$ cat config.mk
export PLATFORM = asap7
export DESIGN_NAME = election_tally
export DESIGN_NICKNAME = d
export VERILOG_FILES = /design/src/rtl/election_tally_pkg.sv /design/src/rtl/election_tally_popcount.sv /design/src/rtl/election_tally.sv
export SDC_FILE = /design/constraint.sdc
export NUM_CORES = 1
export LEC_CHECK = 0
export ABC_AREA = 1
export BUFFER_PORTS_ARGS = -buffer_cell BUFx2_ASAP7_75t_R
export CORE_AREA = 1 1 8 8.2
export CORNER = TC
export CTS_BUF_LIST = BUFx2_ASAP7_75t_R
export DETAILED_ROUTE_END_ITERATION = 12
export DIE_AREA = 0 0 9 9.2
export PLACE_DENSITY = 0.72
export SLEW_MARGIN = 25
export SYNTH_ARGS = -nofsm -noshare
export SYNTH_HDL_FRONTEND = slang
export SYNTH_SLANG_ARGS = --single-unit
export TNS_END_PERCENT = 30
$ cat constraint.sdc
# times in ps, capacitances in fF
create_clock -name clk -period 620 [get_ports clk]
set_input_delay 124 -clock clk [delete_from_list [all_inputs] [get_ports clk]]
set_output_delay 124 -clock clk [all_outputs]
set_load 2 [all_outputs]
$ cat src/rtl/election_tally_pkg.sv
// Shared types for the election tally engine: FSM state encoding and decision-mode constants.
package election_pkg;

  typedef enum logic [1:0] {
    IDLE    = 2'd0,
    COLLECT = 2'd1,
    DONE    = 2'd2
  } state_t;

  localparam int MODE_ABSOLUTE = 0;
  localparam int MODE_RELATIVE = 1;

endpackage

$ cat src/rtl/election_tally_popcount.sv
// Combinational population count of a W-bit vector.
module popcount #(
  parameter int W  = 7,
  parameter int CW = $clog2(W + 1)
) (
  input  logic [W-1:0]  bits,
  output logic [CW-1:0] count
);

  always_comb begin
    count = '0;
    for (int i = 0; i < W; i++) begin
      count = count + CW'(bits[i]);
    end
  end

endmodule

$ cat src/rtl/election_tally.sv
// Multi-cycle yes/no ballot collector and tally with absolute or relative majority verdict.
// Optional collection-window timeout is built when VOTE_TIMEOUT_EN is defined.
module election_tally
  import election_pkg::*;
#(
  parameter int N_VOTERS       = 7,
  parameter int MODE           = MODE_ABSOLUTE,
  parameter int TIMEOUT_CYCLES = 16,
  parameter int CNT_W          = $clog2(N_VOTERS + 1)
) (
  input  logic                clk,
  input  logic                rst_n,
  input  logic                start,
  input  logic [N_VOTERS-1:0] vote_valid,
  input  logic [N_VOTERS-1:0] vote_yes,
  output logic                busy,
  output logic                result_valid,
  output logic                result,
  output logic                tie,
  output logic                timed_out,
  output logic [CNT_W-1:0]    yes_count,
  output logic [CNT_W-1:0]    no_count,
  output state_t              state
);

  logic [N_VOTERS-1:0] voted_mask;
  logic [CNT_W-1:0]    yes_run;
  logic [CNT_W-1:0]    no_run;

  logic [N_VOTERS-1:0] new_votes;
  logic [N_VOTERS-1:0] new_yes;
  logic [N_VOTERS-1:0] new_no;
  logic [N_VOTERS-1:0] mask_next;
  logic [CNT_W-1:0]    yes_new;
  logic [CNT_W-1:0]    no_new;
  logic [CNT_W-1:0]    yes_next;
  logic [CNT_W-1:0]    no_next;
  logic                all_voted;
  logic                expire;
  logic                verdict;

  // Only first ballots count; repeats from a voter already in the mask are dropped.
  assign new_votes = vote_valid & ~voted_mask;
  assign new_yes   = new_votes & vote_yes;
  assign new_no    = new_votes & ~vote_yes;
  assign mask_next = voted_mask | new_votes;
  assign yes_next  = yes_run + yes_new;
  assign no_next   = no_run + no_new;
  assign all_voted = &mask_next;

  popcount #(.W(N_VOTERS), .CW(CNT_W)) u_pc_yes (.bits(new_yes), .count(yes_new));
  popcount #(.W(N_VOTERS), .CW(CNT_W)) u_pc_no  (.bits(new_no),  .count(no_new));

  always_comb begin
    if (MODE == MODE_RELATIVE) verdict = yes_next > no_next;
    else                       verdict = yes_next > CNT_W'(N_VOTERS / 2);
  end

`ifdef VOTE_TIMEOUT_EN
  localparam int TMO_W = (TIMEOUT_CYCLES > 1) ? $clog2(TIMEOUT_CYCLES) : 1;
  logic [TMO_W-1:0] tmo_cnt;

  assign expire = (tmo_cnt == TMO_W'(TIMEOUT_CYCLES - 1));

  // Completion in the expiry cycle wins, so timed_out is only set when the mask is still short.
  always_ff @(posedge clk or negedge rst_n) begin
    if (!rst_n) begin
      tmo_cnt   <= '0;
      timed_out <= 1'b0;
    end else if (state == IDLE && start) begin
      tmo_cnt <= '0;
    end else if (state == COLLECT) begin
      tmo_cnt <= tmo_cnt + TMO_W'(1);
      if (all_voted || expire) timed_out <= expire && !all_voted;
    end
  end
`else
  assign expire    = 1'b0;
  assign timed_out = 1'b0;
`endif

  always_ff @(posedge clk or negedge rst_n) begin
    if (!rst_n) begin
      state        <= IDLE;
      voted_mask   <= '0;
      yes_run      <= '0;
      no_run       <= '0;
      busy         <= 1'b0;
      result_valid <= 1'b0;
      result       <= 1'b0;
      tie          <= 1'b0;
      yes_count    <= '0;
      no_count     <= '0;
    end else begin
      result_valid <= 1'b0;
      case (state)
        IDLE: begin
          if (start) begin
            state      <= COLLECT;
            busy       <= 1'b1;
            voted_mask <= '0;
            yes_run    <= '0;
            no_run     <= '0;
          end
        end
        COLLECT: begin
          voted_mask <= mask_next;
          yes_run    <= yes_next;
          no_run     <= no_next;
          if (all_voted || expire) begin
            state        <= DONE;
            result_valid <= 1'b1;
            yes_count    <= yes_next;
            no_count     <= no_next;
            result       <= verdict;
            tie          <= (yes_next == no_next);
          end
        end
        DONE: begin
          state <= IDLE;
          busy  <= 1'b0;
        end
        default: begin
          state <= IDLE;
          busy  <= 1'b0;
        end
      endcase
    end
  end

endmodule

Word level (Yosys, flattened, before mapping)

Cells that the tools add are included.

Eq/ne operators: 4
Order comparisons: 1
Shift-type cells: 0
$mul: 0
Divide/modulo/power cells: 0
Reductions and logical operators: 7
Add/subtract/negate cells: 14
Bitwise gates (word level): 7
Mux-type cells: 12

Operators with widths:

| operator             | count |
|---|---|
| $add A3 B1 Y3        | 10 |
| $and A7 B7 Y7        | 3 |
| $not A7 Y7           | 2 |
| $pmux W7 S2          | 1 |
| $pmux W3 S2          | 2 |
| $reduce_and A8 Y1    | 1 |
| $mux W7              | 1 |
| $or A7 B7 Y7         | 1 |
| $reduce_and A7 Y1    | 1 |
| $add A3 B3 Y3        | 2 |
| $reduce_and A2 Y1    | 3 |
| $add A1 B1 Y2        | 2 |
| $mux W2              | 2 |
| $ne A2 B2 Y1 const B | 2 |
| $pmux W2 S2          | 1 |
| $eq A3 B3 Y1         | 1 |
| $gt A3 B2 Y1 const B | 1 |
| $mux W1              | 3 |
| $mux W3              | 1 |
| $eq A2 B1 Y1 const B | 1 |
| $logic_not A2 Y1     | 1 |
| $pmux W1 S2          | 1 |
| $reduce_bool A2 Y1   | 1 |
| $not A1 Y1           | 1 |

Memories: 0
Bits in latches: 0
Bits in read-only memories: 0
Register bits: 25
RAM bits: 0
Input bits: 17
Logic and storage cells: 55

Depth between registers and ports, before layout

Gate-level depths: netlist of the first run.

Depth in word-level cells: 11
Mapped depth: 15
Gate-level depth less buffers: 15

Modules after synthesis

Synthesis of the first run repeated with hierarchy kept, for this count alone.

Cell total of the unflattened synthesis: 175
Area, all modules: 24.538 µm²

Modules (own cells, without submodules):

| module         | area an instance (µm²) | times used | sequential area each (µm²) | cells each |
|---|---|---|---|---|
| election_tally | 21.272                 | 1          | 9.098                      | 149 |
| popcount       | 1.633                  | 2          | 0.000                      | 13 |

Least setup slack after synthesis of the first run

OpenSTA, ideal clock, no wires.

Kind: input -> register
Start: in vote_yes[1]
End: reg tie
Data arrival time: 527.6 ps
Data required time: 596.5 ps
Cell stages on the path: 14
Path buffers: 0
Path slack: 69.0 ps
Cell sequence: INVx1 > OR3x1 > XOR2x2 > FAx1 > INVx1 > FAx1 > INVx1 > FAx1 > FAx1 > XOR2x2 > NAND2x1 > NOR2x1 > OAI21x1 > OAI21x1

RTL lines:

| item                        | RTL line                      | RTL |
|---|---|---|
| start, declared             | election_tally.sv:15          | `input logic [N_VOTERS-1:0] vote_yes,` |
| $and A7 B7 Y7               | election_tally.sv:44          | `assign new_yes = new_votes & vote_yes;` |
| $add A1 B1 Y2               | election_tally_popcount.sv:13 | `count = count + CW'(bits[i]);` |
| $add A3 B1 Y3 (5 in series) | election_tally_popcount.sv:13 |  |
| $add A3 B3 Y3               | election_tally.sv:47          | `assign yes_next = yes_run + yes_new;` |
| via yes_next[1]             | election_tally.sv:36          | `logic [CNT_W-1:0] yes_next;` |
| $eq A3 B3 Y1                | election_tally.sv:116         | `tie <= (yes_next == no_next);` |
| end signal, assigned        | election_tally.sv:116         |  |
| end, declared               | election_tally.sv:19          | `output logic tie,` |

The timed path passes the listed nets, and every way through them passes these cells.
A chain may end at the register's enable or synchronous reset.

Worst setup path in the final report of the first run

Ends and elaborated chain as after synthesis.

==> results of run 1 <==
-- cells by family after synthesis --
logic type                 share of synthesized area, %
xor gates and xnor gates                           6.89
DFF                                                38.8
AOI/OAI and AO/OA                                  12.9
and+or+nand+nor                                    22.0
buffers and inverters                              11.2
other                                             0.373
adders and majority gates                          7.83
-- area by class of cell --
| class | count | area (um^2) | area share [%] |
|---|---|---|---|
| multi-input combinational | 96 | 11.6 | 41.4 |
| sequential | 24 | 9.10 | 32.3 |
| tie | 25 | 1.09 | 3.88 |
| clock inverter | 1 | 0.0729 | 0.259 |
| timing repair buffer | 31 | 2.30 | 8.18 |
| clock buffer | 3 | 0.219 | 0.777 |
| tap | 52 | 1.52 | 5.39 |
| inverter | 49 | 2.20 | 7.82 |
-- stage by stage --
stage                     hold WS (ps)  util [%]  setup slack (ps)  cells  area [um^2]
after floorplan                   71.9         -              69.0    199         24.5
after global placement            68.9      57.0              27.3    277         27.9
after detailed placement          69.3      57.0              9.55    277         27.9
after CTS                         67.4      57.6              67.3    281         28.2
after global routing              69.8      57.6              47.7    281         28.2
final                             67.0      57.6              73.2    281         28.2
-- state kept, by name (all words and copies together) (netlist names) --
signal	flops
result_valid	1
no_count	3
yes_run	3
busy	1
state	2
no_run	3
yes_count	2
voted_mask	7
tie	1
result	1
-- final timing paths --
kind                          endpoint  cells past startpoint
min                               busy                      2
min reg2reg                       busy                      2
max reg2reg                        tie                     14
max in group asynchronous    no_run[0]                      1
max                                tie                     15
min in group asynchronous  no_count[2]                      1
-- cells in the final DEF (no fill, tap or decap), drive strengths merged, types with 9 or more instances in the layout --
cell and count:
NAND2 13, TIEHI 24, AO32 12, DFFASRHQN 24, BUF 34, AO21 10
AND3 10, FA 9, NOR2 12, INV 50
-- power by group --
part / switching, mW / internal [mW] / leakage, nW / total (mW)
clock: 0.0147 / 0.00573 / 0.281 / 0.0204
combinational: 0.102 / 0.0920 / 13.1 / 0.194
sequential: 0.0161 / 0.0696 / 4.03 / 0.0857
-- metal layers --
layer  vias up  track usage (%)  share of wire [%]
M7           -                0                  0
M6           0                0                  0
M5           0             2.34                4.0
M4          23             2.09                 10
M3          92             13.6                 53
M2         870             12.8                 32
M1         603                -                  -
-- critical path, delay by kind of cell --
kind | cells | cell delay, ps
xor+xnor | 2 | 89
fa+ha+maj | 4 | 207
compound gates | 2 | 28
buf+inv | 4 | 70
simple gates | 3 | 61
==> load_flow_metrics.sql, run 1 <==
INSERT INTO impl_metrics (metric_group, metric, value, unit) VALUES
('outcome', 'run_status', 'finished, final reports clean', ''),
('timing', 'number_of_endpoints_with_negative_hold_slack_in_the_final_report', '0', ''),
('critical_path', 'critical-path-top-cell-by-count', 'FAx1_ASAP7_75t_R', ''),
('timing', 'achievable-frequency', '1830', 'MHz'),
('floorplan', 'design.die.area', '82.8', 'um^2'),
('placed_design', 'buffer_ports.inserted', '28', ''),
('clock_tree', 'ctsHtreeMaxLevel', '1', ''),
('critical_path', 'critical_path_arrival', '581', 'ps'),
('synth', 'ys_types', '29', ''),
('hold_path', 'min-delay-path-class', 'reg -> reg', ''),
('global_routing', 'grt_pass1_wl', '665', 'um'),
('drt', 'detail_route.iter0.violations', '14', ''),
('clock_tree', 'clock_path_buffers', '2', ''),
('hold_path', 'timing.hold.worst.start', 'busy', ''),
('critical_path', 'critPathLaunch', 'vote_yes[1]', ''),
('clock_tree', 'cts_setup_buffers', '0', ''),
('critical_path', 'crit-reg2reg-launch', 'voted_mask[0]', ''),
('clock_tree', 'cts_made_buffers', '3', ''),
('layout', 'num_antenna_cells', '0', ''),
('timing', 'finalWorstPathRequiredPeriod', '547', 'ps'),
('drt', 'routed_length_on_m3', '213', 'um'),
('drt', 'detail_route.first_pass.iterations', '2', ''),
('floorplan', 'initial_core_util', '48.0', '%'),
('synth', 'syn-mean-instance-area', '0.133', 'um^2'),
('synth', 'proportion_of_synthesized_flip_flops_having_asynchronous_set_or_reset', '100', '%'),
('critical_path', 'cp_max_fo', '3', ''),
('critical_path', 'r2r_setup_slack', '76', 'ps'),
('placed_design', 'gpl.final_weighted_congestion', '0.492', ''),
('global_routing', 'pin_count_of_the_biggest_net_entering_global_routing', '25', ''),
('floorplan', 'fp.dieH', '9.20', 'um'),
('placed_design', 'hpwlAfterDp', '320', 'um'),
('synth', 'synthesis.area', '23.5', 'um^2'),
('clock_tree', 'postCtsHoldBufs', '0', ''),
('drt', 'num_vias', '1588', ''),
('timing', 'tns', '0', 'ps'),
('critical_path', 'worst_setup_path_start_kind', 'input port', ''),
('global_routing', 'grtUsageTotal', '6.36', '%'),
('synth', 'synth.cells.most_frequent', '45 x INVx1_ASAP7_75t_R, 24 x DFFASRHQNx1_ASAP7_75t_R, 12 x AO32x1_ASAP7_75t_R', ''),
('timing', 'timing_worst_slew_pin_value', '116', 'ps'),
('synth', 'synth_largest_type_area_fraction', '38.8', '%'),
('synth', 'yosys.cell_count.top_type', 'INVx1_ASAP7_75t_R', ''),
('synth', 'yosys_register_bits', '24', ''),
('timing', 'setup-violations-final', '0', ''),
('critical_path', 'endpoint_kind', 'register', ''),
('clock_tree', 'clock-root-buffer', 'BUFx2_ASAP7_75t_R', ''),
('floorplan', 'ios', '30', ''),
('power_and_ir_drop', 'power', '0.300', 'mW'),
('synth', 'post_synth_main_area_contributors', 'DFFASRHQNx1_ASAP7_75t_R 39%, INVx1_ASAP7_75t_R 8.4%, FAx1_ASAP7_75t_R 7.8%, AO32x1_ASAP7_75t_R 6.0%, XOR2x2_ASAP7_75t_R 4.8%', ''),
('drt', 'viasPerCell', '5.65', ''),
('synth', 'syn-instance-count', '176', ''),
('synth', 'ys_seq_area_share', '38.8', '%'),
('critical_path', 'cp_data_required_time', '654', 'ps'),
('run', 'timing.max_cap.violations', '0', ''),
('layout', 'fillerInstances', '281', ''),
('critical_path', 'cpPeakStageDelay', '82', 'ps'),
('synth', 'synthDominantAreaCellType', 'DFFASRHQNx1_ASAP7_75t_R', ''),
('global_routing', 'grt-ovfl-total', '0', ''),
('layout', 'area_growth_syn_to_layout', '19.9', '%'),
('drt', 'drc', '0', ''),
('drt', 'wirelength', '399', 'um'),
('timing', 'period_share', '88.2', '%'),
('clock_tree', 'clock_latency', '51', 'ps'),
('critical_path', 'crit_path_cell_trace', 'BUFx2 > INVx1 > OR3x1 > XOR2x2 > FAx1 > INVx1 > FAx1 > INVx1 > FAx1 > FAx1 > XOR2x2 > NAND2x1 > NOR2x1 > OAI21x1 > OAI21x1', ''),
('timing', 'finalClockSkew', '5.74', 'ps'),
('drt', 'routedWlPerCell', '1.42', 'um'),
('critical_path', 'critical_path_class', 'in -> reg', ''),
('synth', 'ys_dominant_reg_cell', 'DFFASRHQNx1_ASAP7_75t_R', ''),
('power_and_ir_drop', 'worst_ir_drop_vdd', '0.00249', 'V'),
('power_and_ir_drop', 'power.density_cell_area', '10700', 'nW/um^2'),
('floorplan', 'die_x', '9', 'um'),
('timing', 'final-max-slew-violation-count', '0', '');
(Power assumes the default switching activity.)
==> inputs of run 2 (changes only) <==
--- a/config.mk
+++ b/config.mk
@@ -7,12 +7,12 @@
 export LEC_CHECK = 0
 export ABC_AREA = 1
 export BUFFER_PORTS_ARGS = -buffer_cell BUFx2_ASAP7_75t_R
-export CORE_AREA = 1 1 8 8.2
+export CORE_AREA = 1 1 8.8 9
 export CORNER = TC
 export CTS_BUF_LIST = BUFx2_ASAP7_75t_R
 export DETAILED_ROUTE_END_ITERATION = 12
-export DIE_AREA = 0 0 9 9.2
-export PLACE_DENSITY = 0.72
+export DIE_AREA = 0 0 9.8 10
+export GPL_TIMING_DRIVEN = 0
 export SLEW_MARGIN = 25
 export SYNTH_ARGS = -nofsm -noshare
 export SYNTH_HDL_FRONTEND = slang
==> constraint.sdc (replaced) <==
# times in ps, capacitances in fF
create_clock -name clk -period 450 [get_ports clk]
set_input_delay 90 -clock clk [delete_from_list [all_inputs] [get_ports clk]]
set_output_delay 90 -clock clk [all_outputs]
set_load 2 [all_outputs]
==> load_flow_metrics.sql, run 2 (same netlist as run 1, synthesis figures left out) <==
INSERT INTO impl_metrics (metric_group, metric, value, unit) VALUES
('critical_path', 'cp_max_fo', '3', ''),
('layout', 'most_common_library_cell_in_the_layout_ignoring_fill_and_taps', 'INVx1_ASAP7_75t_R', ''),
('critical_path', 'endpoint_kind', 'register', ''),
('placed_design', 'post-place-ws', '-136', 'ps'),
('drt', 'drt.antenna.violating_nets', '0', ''),
('floorplan', 'row_count', '29', ''),
('critical_path', 'critical_path.reg2reg.endpoint', 'tie', ''),
('layout', 'fillerInstances', '348', ''),
('critical_path', 'last_element_of_the_critical_path', 'tie', ''),
('critical_path', 'critical_path_arrival', '529', 'ps'),
('timing', 'finalWorstPathRequiredPeriod', '495', 'ps'),
('drt', 'routedWlPerCell', '1.35', 'um'),
('timing', 'number_of_endpoints_with_negative_hold_slack_in_the_final_report', '0', ''),
('layout', 'finish.net_count', '266', ''),
('drt', 'detail_route.iter0.violations', '16', ''),
('critical_path', 'critPathLaunch', 'vote_valid[0]', ''),
('hold_path', 'min-delay-path-class', 'in -> async', ''),
('clock_tree', 'clock_path_buffers', '2', ''),
('global_routing', 'pin_count_of_the_biggest_net_entering_global_routing', '25', ''),
('critical_path', 'critical_path_class', 'in -> reg', ''),
('timing', 'tns', '-86.8', 'ps'),
('drt', 'drc', '0', ''),
('critical_path', 'critical-path-top-cell-by-count', 'FAx1_ASAP7_75t_R', ''),
('layout', 'post_route_cell_area', '29.7', 'um^2'),
('power_and_ir_drop', 'worst_ir_drop_vdd', '0.00317', 'V'),
('clock_tree', 'cts_made_buffers', '3', ''),
('timing', 'setup-violations-final', '5', ''),
('outcome', 'failing_checks', 'negative setup slack', ''),
('timing', 'period_share', '110', '%'),
('layout', 'register_with_the_most_flip_flops', 'voted_mask', ''),
('critical_path', 'crit_path_cell_trace', 'BUFx2 > INVx8 > OR3x1 > XOR2x2 > FAx1 > INVx1 > FAx1 > INVx1 > FAx1 > FAx1 > XOR2x2 > NAND2x1 > NOR2x1 > OAI21x1 > OAI21x1', ''),
('clock_tree', 'clk_pin_slew_worst_paths', '43', 'ps'),
('global_routing', 'grtUsageTotal', '5.46', '%'),
('layout', 'most-common-layout-cells', '43 x INVx1_ASAP7_75t_R, 35 x BUFx2_ASAP7_75t_R, 24 x DFFASRHQNx1_ASAP7_75t_R, 24 x TIEHIx1_ASAP7_75t_R, 12 x AO32x1_ASAP7_75t_R', ''),
('outcome', 'run_status', 'finished, violations left', ''),
('layout', 'final_core_util', '49.1', '%'),
('placed_design', 'hpwlAfterDp', '322', 'um'),
('timing', 'achievable-frequency', '2020', 'MHz'),
('drt', 'num_vias', '1570', ''),
('clock_tree', 'clock-root-buffer', 'BUFx2_ASAP7_75t_R', ''),
('floorplan', 'ios', '30', ''),
('timing', 'setup_repair_after_global_routing_missed_its_margin', 'true', ''),
('critical_path', 'worst_setup_path_start_kind', 'input port', ''),
('drt', 'viasPerCell', '5.29', ''),
('critical_path', 'r2r.worst_path.cells', '14', ''),
('floorplan', 'die_x', '9.80', 'um'),
('layout', 'num_antenna_cells', '0', ''),
('floorplan', 'core_area', '60.5', 'um^2'),
('placed_design', 'buffer_ports.inserted', '28', ''),
('drt', 'wirelength', '402', 'um'),
('clock_tree', 'clock_latency', '51', 'ps'),
('global_routing', 'grt-ovfl-total', '0', ''),
('layout', 'largest_reg_flops', '7', ''),
('timing', 'max-slew-margin-rel', '64.1', '%'),
('floorplan', 'initial_core_util', '38.8', '%'),
('layout', 'layout_cell_share_with_drive_strength_beyond_1', '34.3', '%'),
('layout', 'area_growth_syn_to_layout', '26.5', '%'),
('timing', 'timing_worst_slew_pin_value', '115', 'ps'),
('floorplan', 'design.die.area', '98.0', 'um^2'),
('critical_path', 'crit-reg2reg-launch', 'voted_mask[1]', ''),
('critical_path', 'timing.critical_path.slowest_stage_cell', 'FAx1_ASAP7_75t_R', ''),
('power_and_ir_drop', 'power_leakage', '19.4', 'nW'),
('critical_path', 'r2r_setup_slack', '-45', 'ps'),
('timing', 'fin_ws', '-45.4', 'ps'),
('critical_path', 'cpPeakStageDelay', '69', 'ps'),
('timing', 'final-max-slew-violation-count', '0', ''),
('critical_path', 'cp_data_required_time', '484', 'ps'),
('placed_design', 'placedInstanceArea', '28.6', 'um^2'),
('floorplan', 'fp.dieH', '10', 'um'),
('clock_tree', 'tritoncts_num_sinks', '24', ''),
('global_routing', 'grt_pass1_wl', '682', 'um'),
('global_routing', 'first_global_vias', '1507', ''),
('placed_design', 'gpl.final_weighted_congestion', '0.500', ''),
('timing', 'finalClockSkew', '5.02', 'ps'),
('power_and_ir_drop', 'power.density_cell_area', '14500', 'nW/um^2'),
('drt', 'detail_route.first_pass.iterations', '4', ''),
('clock_tree', 'tritoncts', 'done', ''),
('clock_tree', 'ctsHtreeMaxLevel', '1', ''),
('clock_tree', 'postCtsHoldBufs', '0', ''),
('run', 'timing.max_cap.violations', '0', '');
-- run 2: cell types whose count changed in the layout (fill, tap and decap cells not counted), sizes merged --
cell / delta
BUF: +10
CKINVDC: +1
INV: -1
-- run 2: worst max-delay path: cells and delay by family --
kind | cells | cell delay, ps
compound gates | 2 | 27
simple gates | 3 | 58
xor+xnor | 2 | 84
fa+ha+maj | 4 | 194
buf+inv | 4 | 74
-- run 2: report_power, final --
group / total (mW) / switching [mW] / leakage [nW] / internal (mW)
clock network: 0.0282 / 0.0203 / 0.281 / 0.00791
registers: 0.112 / 0.0164 / 4.03 / 0.0959
logic: 0.291 / 0.148 / 15.1 / 0.143
total: 0.432 / 0.185 / 19.4 / 0.247
-- run 2: area by class of cell --
| class | count | area [um^2] | area share (%) |
|---|---|---|---|
| plain buffers | 5 | 0.437 | 1.47 |
| clock buffers | 3 | 0.219 | 0.736 |
| inverters | 49 | 2.64 | 8.89 |
| multi-input cells | 96 | 11.6 | 39.2 |
| repair buffers | 36 | 2.80 | 9.43 |
| flip-flops and latches | 24 | 9.10 | 30.6 |
| tie cells | 25 | 1.09 | 3.68 |
| well taps | 58 | 1.69 | 5.69 |
| clock inverters | 1 | 0.0729 | 0.245 |
-- run 2: worst min path at each step --
stage	slack, ps	endpoint	cells past startpoint	start
global placement	69	busy	2	busy
global route	48	yes_count[1]	1	rst_n
finish	47	no_run[2]	1	rst_n
CTS	49	yes_count[1]	1	rst_n
detailed placement	70	busy	2	busy
floorplan	69	busy	0	rst_n
-- run 2: metal layers --
layer	wire [um]	GRT usage, %	part of all wire (%)	vias to the layer above
M2	157	11.9	39	855
M1	-	-	-	622
M7	0	0	0	-
M3	191	10.7	48	76
M4	36	2.05	9.0	17
M6	0	0	0	0
M5	16	1.88	4.0	0
-- run 2: through the flow --
stage | hold slack [ps] | total power, mW | cells
6_report | 47.2 | 0.432 | 297
3_3_place_gp | 69.2 | 0.377 | 285
2_1_floorplan | 68.8 | 0.339 | 199
4_1_cts | 48.8 | 0.427 | 296
3_5_place_dp | 69.7 | 0.378 | 285
5_1_grt | 47.6 | 0.451 | 297
-- run 2: timing repair --
action,in CTS,in global routing
pin swaps,10,5
setup buffers,7,1
setup endpoints to repair,13,10
gates cloned,0,0
resized for setup,0,1
==> inputs of run 3 (changes only) <==
--- a/config.mk
+++ b/config.mk
@@ -6,12 +6,12 @@
 export NUM_CORES = 1
 export LEC_CHECK = 0
 export ABC_AREA = 1
-export BUFFER_PORTS_ARGS = -buffer_cell BUFx2_ASAP7_75t_R
 export CORE_AREA = 1 1 8.8 9
 export CORNER = TC
 export CTS_BUF_LIST = BUFx2_ASAP7_75t_R
 export DETAILED_ROUTE_END_ITERATION = 12
 export DIE_AREA = 0 0 9.8 10
+export DONT_BUFFER_PORTS = 1
 export GPL_TIMING_DRIVEN = 0
 export SLEW_MARGIN = 25
 export SYNTH_ARGS = -nofsm -noshare
==> load_flow_metrics.sql, run 3 (same netlist as run 1, synthesis figures left out) <==
INSERT INTO impl_metrics (metric_group, metric, value, unit) VALUES
('outcome', 'run_status', 'finished, violations left', ''),
('outcome', 'failing_checks', 'negative setup slack', ''),
('power_and_ir_drop', 'power_frac_comb', '65.9', '%'),
('layout', 'most-common-layout-cells', '41 x INVx1_ASAP7_75t_R, 24 x DFFASRHQNx1_ASAP7_75t_R, 24 x TIEHIx1_ASAP7_75t_R', ''),
('drt', 'wirelength', '412', 'um'),
('drt', 'detail_route.iter0.violations', '32', ''),
('layout', 'finish.net_count', '240', ''),
('timing', 'setup-violations-final', '8', ''),
('global_routing', 'grtUsageTotal', '5.56', '%'),
('drt', 'routed_length_on_m3', '202', 'um'),
('drt', 'drt.antenna.violating_nets', '0', ''),
('global_routing', 'grt_pass1_wl', '678', 'um'),
('power_and_ir_drop', 'power.density_cell_area', '15000', 'nW/um^2'),
('power_and_ir_drop', 'worst_ir_drop_vdd', '0.00320', 'V'),
('timing', 'max-slew-margin-rel', '70.4', '%'),
('timing', 'achievable-frequency', '1970', 'MHz'),
('timing', 'final-max-slew-violation-count', '0', ''),
('floorplan', 'design.die.area', '98.0', 'um^2'),
('placed_design', 'hpwlAfterDp', '329', 'um'),
('floorplan', 'row_count', '29', ''),
('global_routing', 'grt-ovfl-total', '0', ''),
('floorplan', 'ios', '30', ''),
('critical_path', 'critical_path_arrival', '544', 'ps'),
('clock_tree', 'ctsHtreeMaxLevel', '1', ''),
('timing', 'period_share', '113', '%'),
('critical_path', 'r2r_setup_slack', '-59', 'ps'),
('layout', 'fillerInstances', '336', ''),
('drt', 'detail_route.first_pass.iterations', '3', ''),
('layout', 'largest_reg_flops', '7', ''),
('timing', 'timing_worst_slew_pin_value', '94.6', 'ps'),
('layout', 'area_growth_syn_to_layout', '18.7', '%'),
('critical_path', 'cp_data_required_time', '485', 'ps'),
('power_and_ir_drop', 'seq_power_share', '27.2', '%'),
('placed_design', 'post-place-ws', '-106', 'ps'),
('critical_path', 'worst_setup_path_start_kind', 'register', ''),
('power_and_ir_drop', 'switching_share', '43.1', '%'),
('drt', 'routedLengthm2', '153', 'um'),
('timing', 'finalClockSkew', '5.57', 'ps'),
('drt', 'drc', '0', ''),
('drt', 'sum_of_m4_wire_segment_lengths_after_detailed_routing', '40', 'um'),
('power_and_ir_drop', 'clock_power_share', '6.8', '%'),
('clock_tree', 'clock_latency', '51', 'ps'),
('drt', 'routedWlPerCell', '1.52', 'um'),
('drt', 'viasPerCell', '5.46', ''),
('clock_tree', 'tritoncts_num_sinks', '24', ''),
('layout', 'layout_cell_share_with_drive_strength_beyond_1', '27.2', '%'),
('placed_design', 'buffer_ports.inserted', '0', ''),
('run', 'timing.max_cap.violations', '0', ''),
('timing', 'number_of_endpoints_with_negative_hold_slack_in_the_final_report', '0', ''),
('placed_design', 'gpl.final_weighted_congestion', '0.513', ''),
('power_and_ir_drop', 'power_leakage', '17.6', 'nW'),
('critical_path', 'r2r.worst_path.cells', '15', ''),
('hold_path', 'min-delay-path-class', 'in -> async', ''),
('critical_path', 'endpoint_kind', 'register', ''),
('clock_tree', 'tritoncts', 'done', ''),
('critical_path', 'cp_max_fo', '4', ''),
('clock_tree', 'cts_made_buffers', '3', ''),
('clock_tree', 'clock-root-buffer', 'BUFx2_ASAP7_75t_R', ''),
('placed_design', 'placedCellCount', '257', ''),
('layout', 'num_antenna_cells', '0', ''),
('clock_tree', 'clock_path_buffers', '2', ''),
('floorplan', 'initial_core_util', '38.8', '%'),
('placed_design', 'placedInstanceArea', '26.6', 'um^2'),
('drt', 'num_vias', '1481', ''),
('power_and_ir_drop', 'intPower', '0.238', 'mW'),
('clock_tree', 'clk_pin_slew_worst_paths', '45', 'ps'),
('floorplan', 'die_x', '9.80', 'um'),
('critical_path', 'critical_path_class', 'reg -> reg', ''),
('layout', 'most_common_library_cell_in_the_layout_ignoring_fill_and_taps', 'INVx1_ASAP7_75t_R', ''),
('floorplan', 'fp.dieH', '10', 'um'),
('global_routing', 'pin_count_of_the_biggest_net_entering_global_routing', '25', ''),
('layout', 'layout.cells.non_filler', '271', ''),
('timing', 'worst_hold_slack_across_all_endpoints', '6.38', 'ps'),
('power_and_ir_drop', 'power', '0.418', 'mW'),
('critical_path', 'crit-reg2reg-launch', 'voted_mask[1]', ''),
('timing', 'finalWorstPathRequiredPeriod', '509', 'ps'),
('layout', 'register_with_the_most_flip_flops', 'voted_mask', ''),
('timing', 'setup_repair_after_global_routing_missed_its_margin', 'true', ''),
('global_routing', 'first_global_vias', '1444', ''),
('timing', 'fin_ws', '-58.9', 'ps'),
('critical_path', 'critical_path.reg2reg.endpoint', 'tie', ''),
('layout', 'post_route_cell_area', '27.9', 'um^2'),
('floorplan', 'core_area', '60.5', 'um^2'),
('clock_tree', 'postCtsHoldBufs', '0', ''),
('power_and_ir_drop', 'netSwitchingPower', '0.180', 'mW');
## run 3: worst max-delay path by stage
stage,slack [ps],from,to
after floorplan,-60,vote_valid[0],tie
after global placement,-104,voted_mask[1],tie
after detailed placement,-106,voted_mask[1],tie
after CTS,-64,voted_mask[1],tie
after global routing,-85,voted_mask[1],tie
final,-59,voted_mask[1],tie
## run 3: repair_timing
item                       in CTS  in global routing
gates resized for setup         1                  2
setup buffers                   9                  1
setup endpoints to repair      13                 13
pin swaps                      15                  4
## run 3: cell type report
cell class / instances / area, um^2 / share of cell area, %
flip-flops and latches: 24 / 9.10 / 32.7
tie cells: 25 / 1.09 / 3.92
well taps: 58 / 1.69 / 6.07
clock buffers: 3 / 0.219 / 0.785
clock inverters: 1 / 0.0729 / 0.262
inverters: 49 / 2.67 / 9.58
repair buffers: 10 / 0.933 / 3.35
multi-input cells: 96 / 11.6 / 41.8
plain buffers: 5 / 0.437 / 1.57
## run 3: layer usage
metal | track usage [%] | part of all wire, %
M7 | 0 | 0
M6 | 0 | 0
M5 | 1.40 | 3.9
M4 | 2.05 | 9.7
M3 | 11.3 | 49
M2 | 12.2 | 37
## run 3: power by group through the flow
| stage | sequential [mW] | clock, mW | combinational (mW) |
|---|---|---|---|
| 2_1_floorplan | 0.117 | 0 | 0.223 |
| 3_3_place_gp | 0.118 | 0 | 0.242 |
| 6_report | 0.114 | 0.0285 | 0.275 |
| 5_1_grt | 0.115 | 0.0303 | 0.292 |
| 3_5_place_dp | 0.119 | 0 | 0.243 |
| 4_1_cts | 0.114 | 0.0291 | 0.273 |
## run 3: through the flow
| stage | utilization (%) | TNS, ps |
|---|---|---|
| detailed placement | 44.0 | -343 |
| global route | 46.1 | -385 |
| finish | 46.1 | -141 |
| floorplan | - | -65.8 |
| CTS | 45.8 | -216 |
| global placement | 44.0 | -330 |
## run 3: critical path, stage by stage, from the launching register on
cell and delay, ps:
DFFASRHQNx1_ASAP7_75t_R 84, INVx1_ASAP7_75t_R 18, OR3x1_ASAP7_75t_R 36, XOR2x2_ASAP7_75t_R 39, FAx1_ASAP7_75t_R 41, INVx1_ASAP7_75t_R 18
FAx1_ASAP7_75t_R 49, INVx1_ASAP7_75t_R 17, FAx1_ASAP7_75t_R 33, FAx1_ASAP7_75t_R 49, BUFx3_ASAP7_75t_R 26, XOR2x2_ASAP7_75t_R 32
NAND2x1_ASAP7_75t_R 9, NOR2x1_ASAP7_75t_R 13, OAI21x1_ASAP7_75t_R 14, OAI21x1_ASAP7_75t_R 12
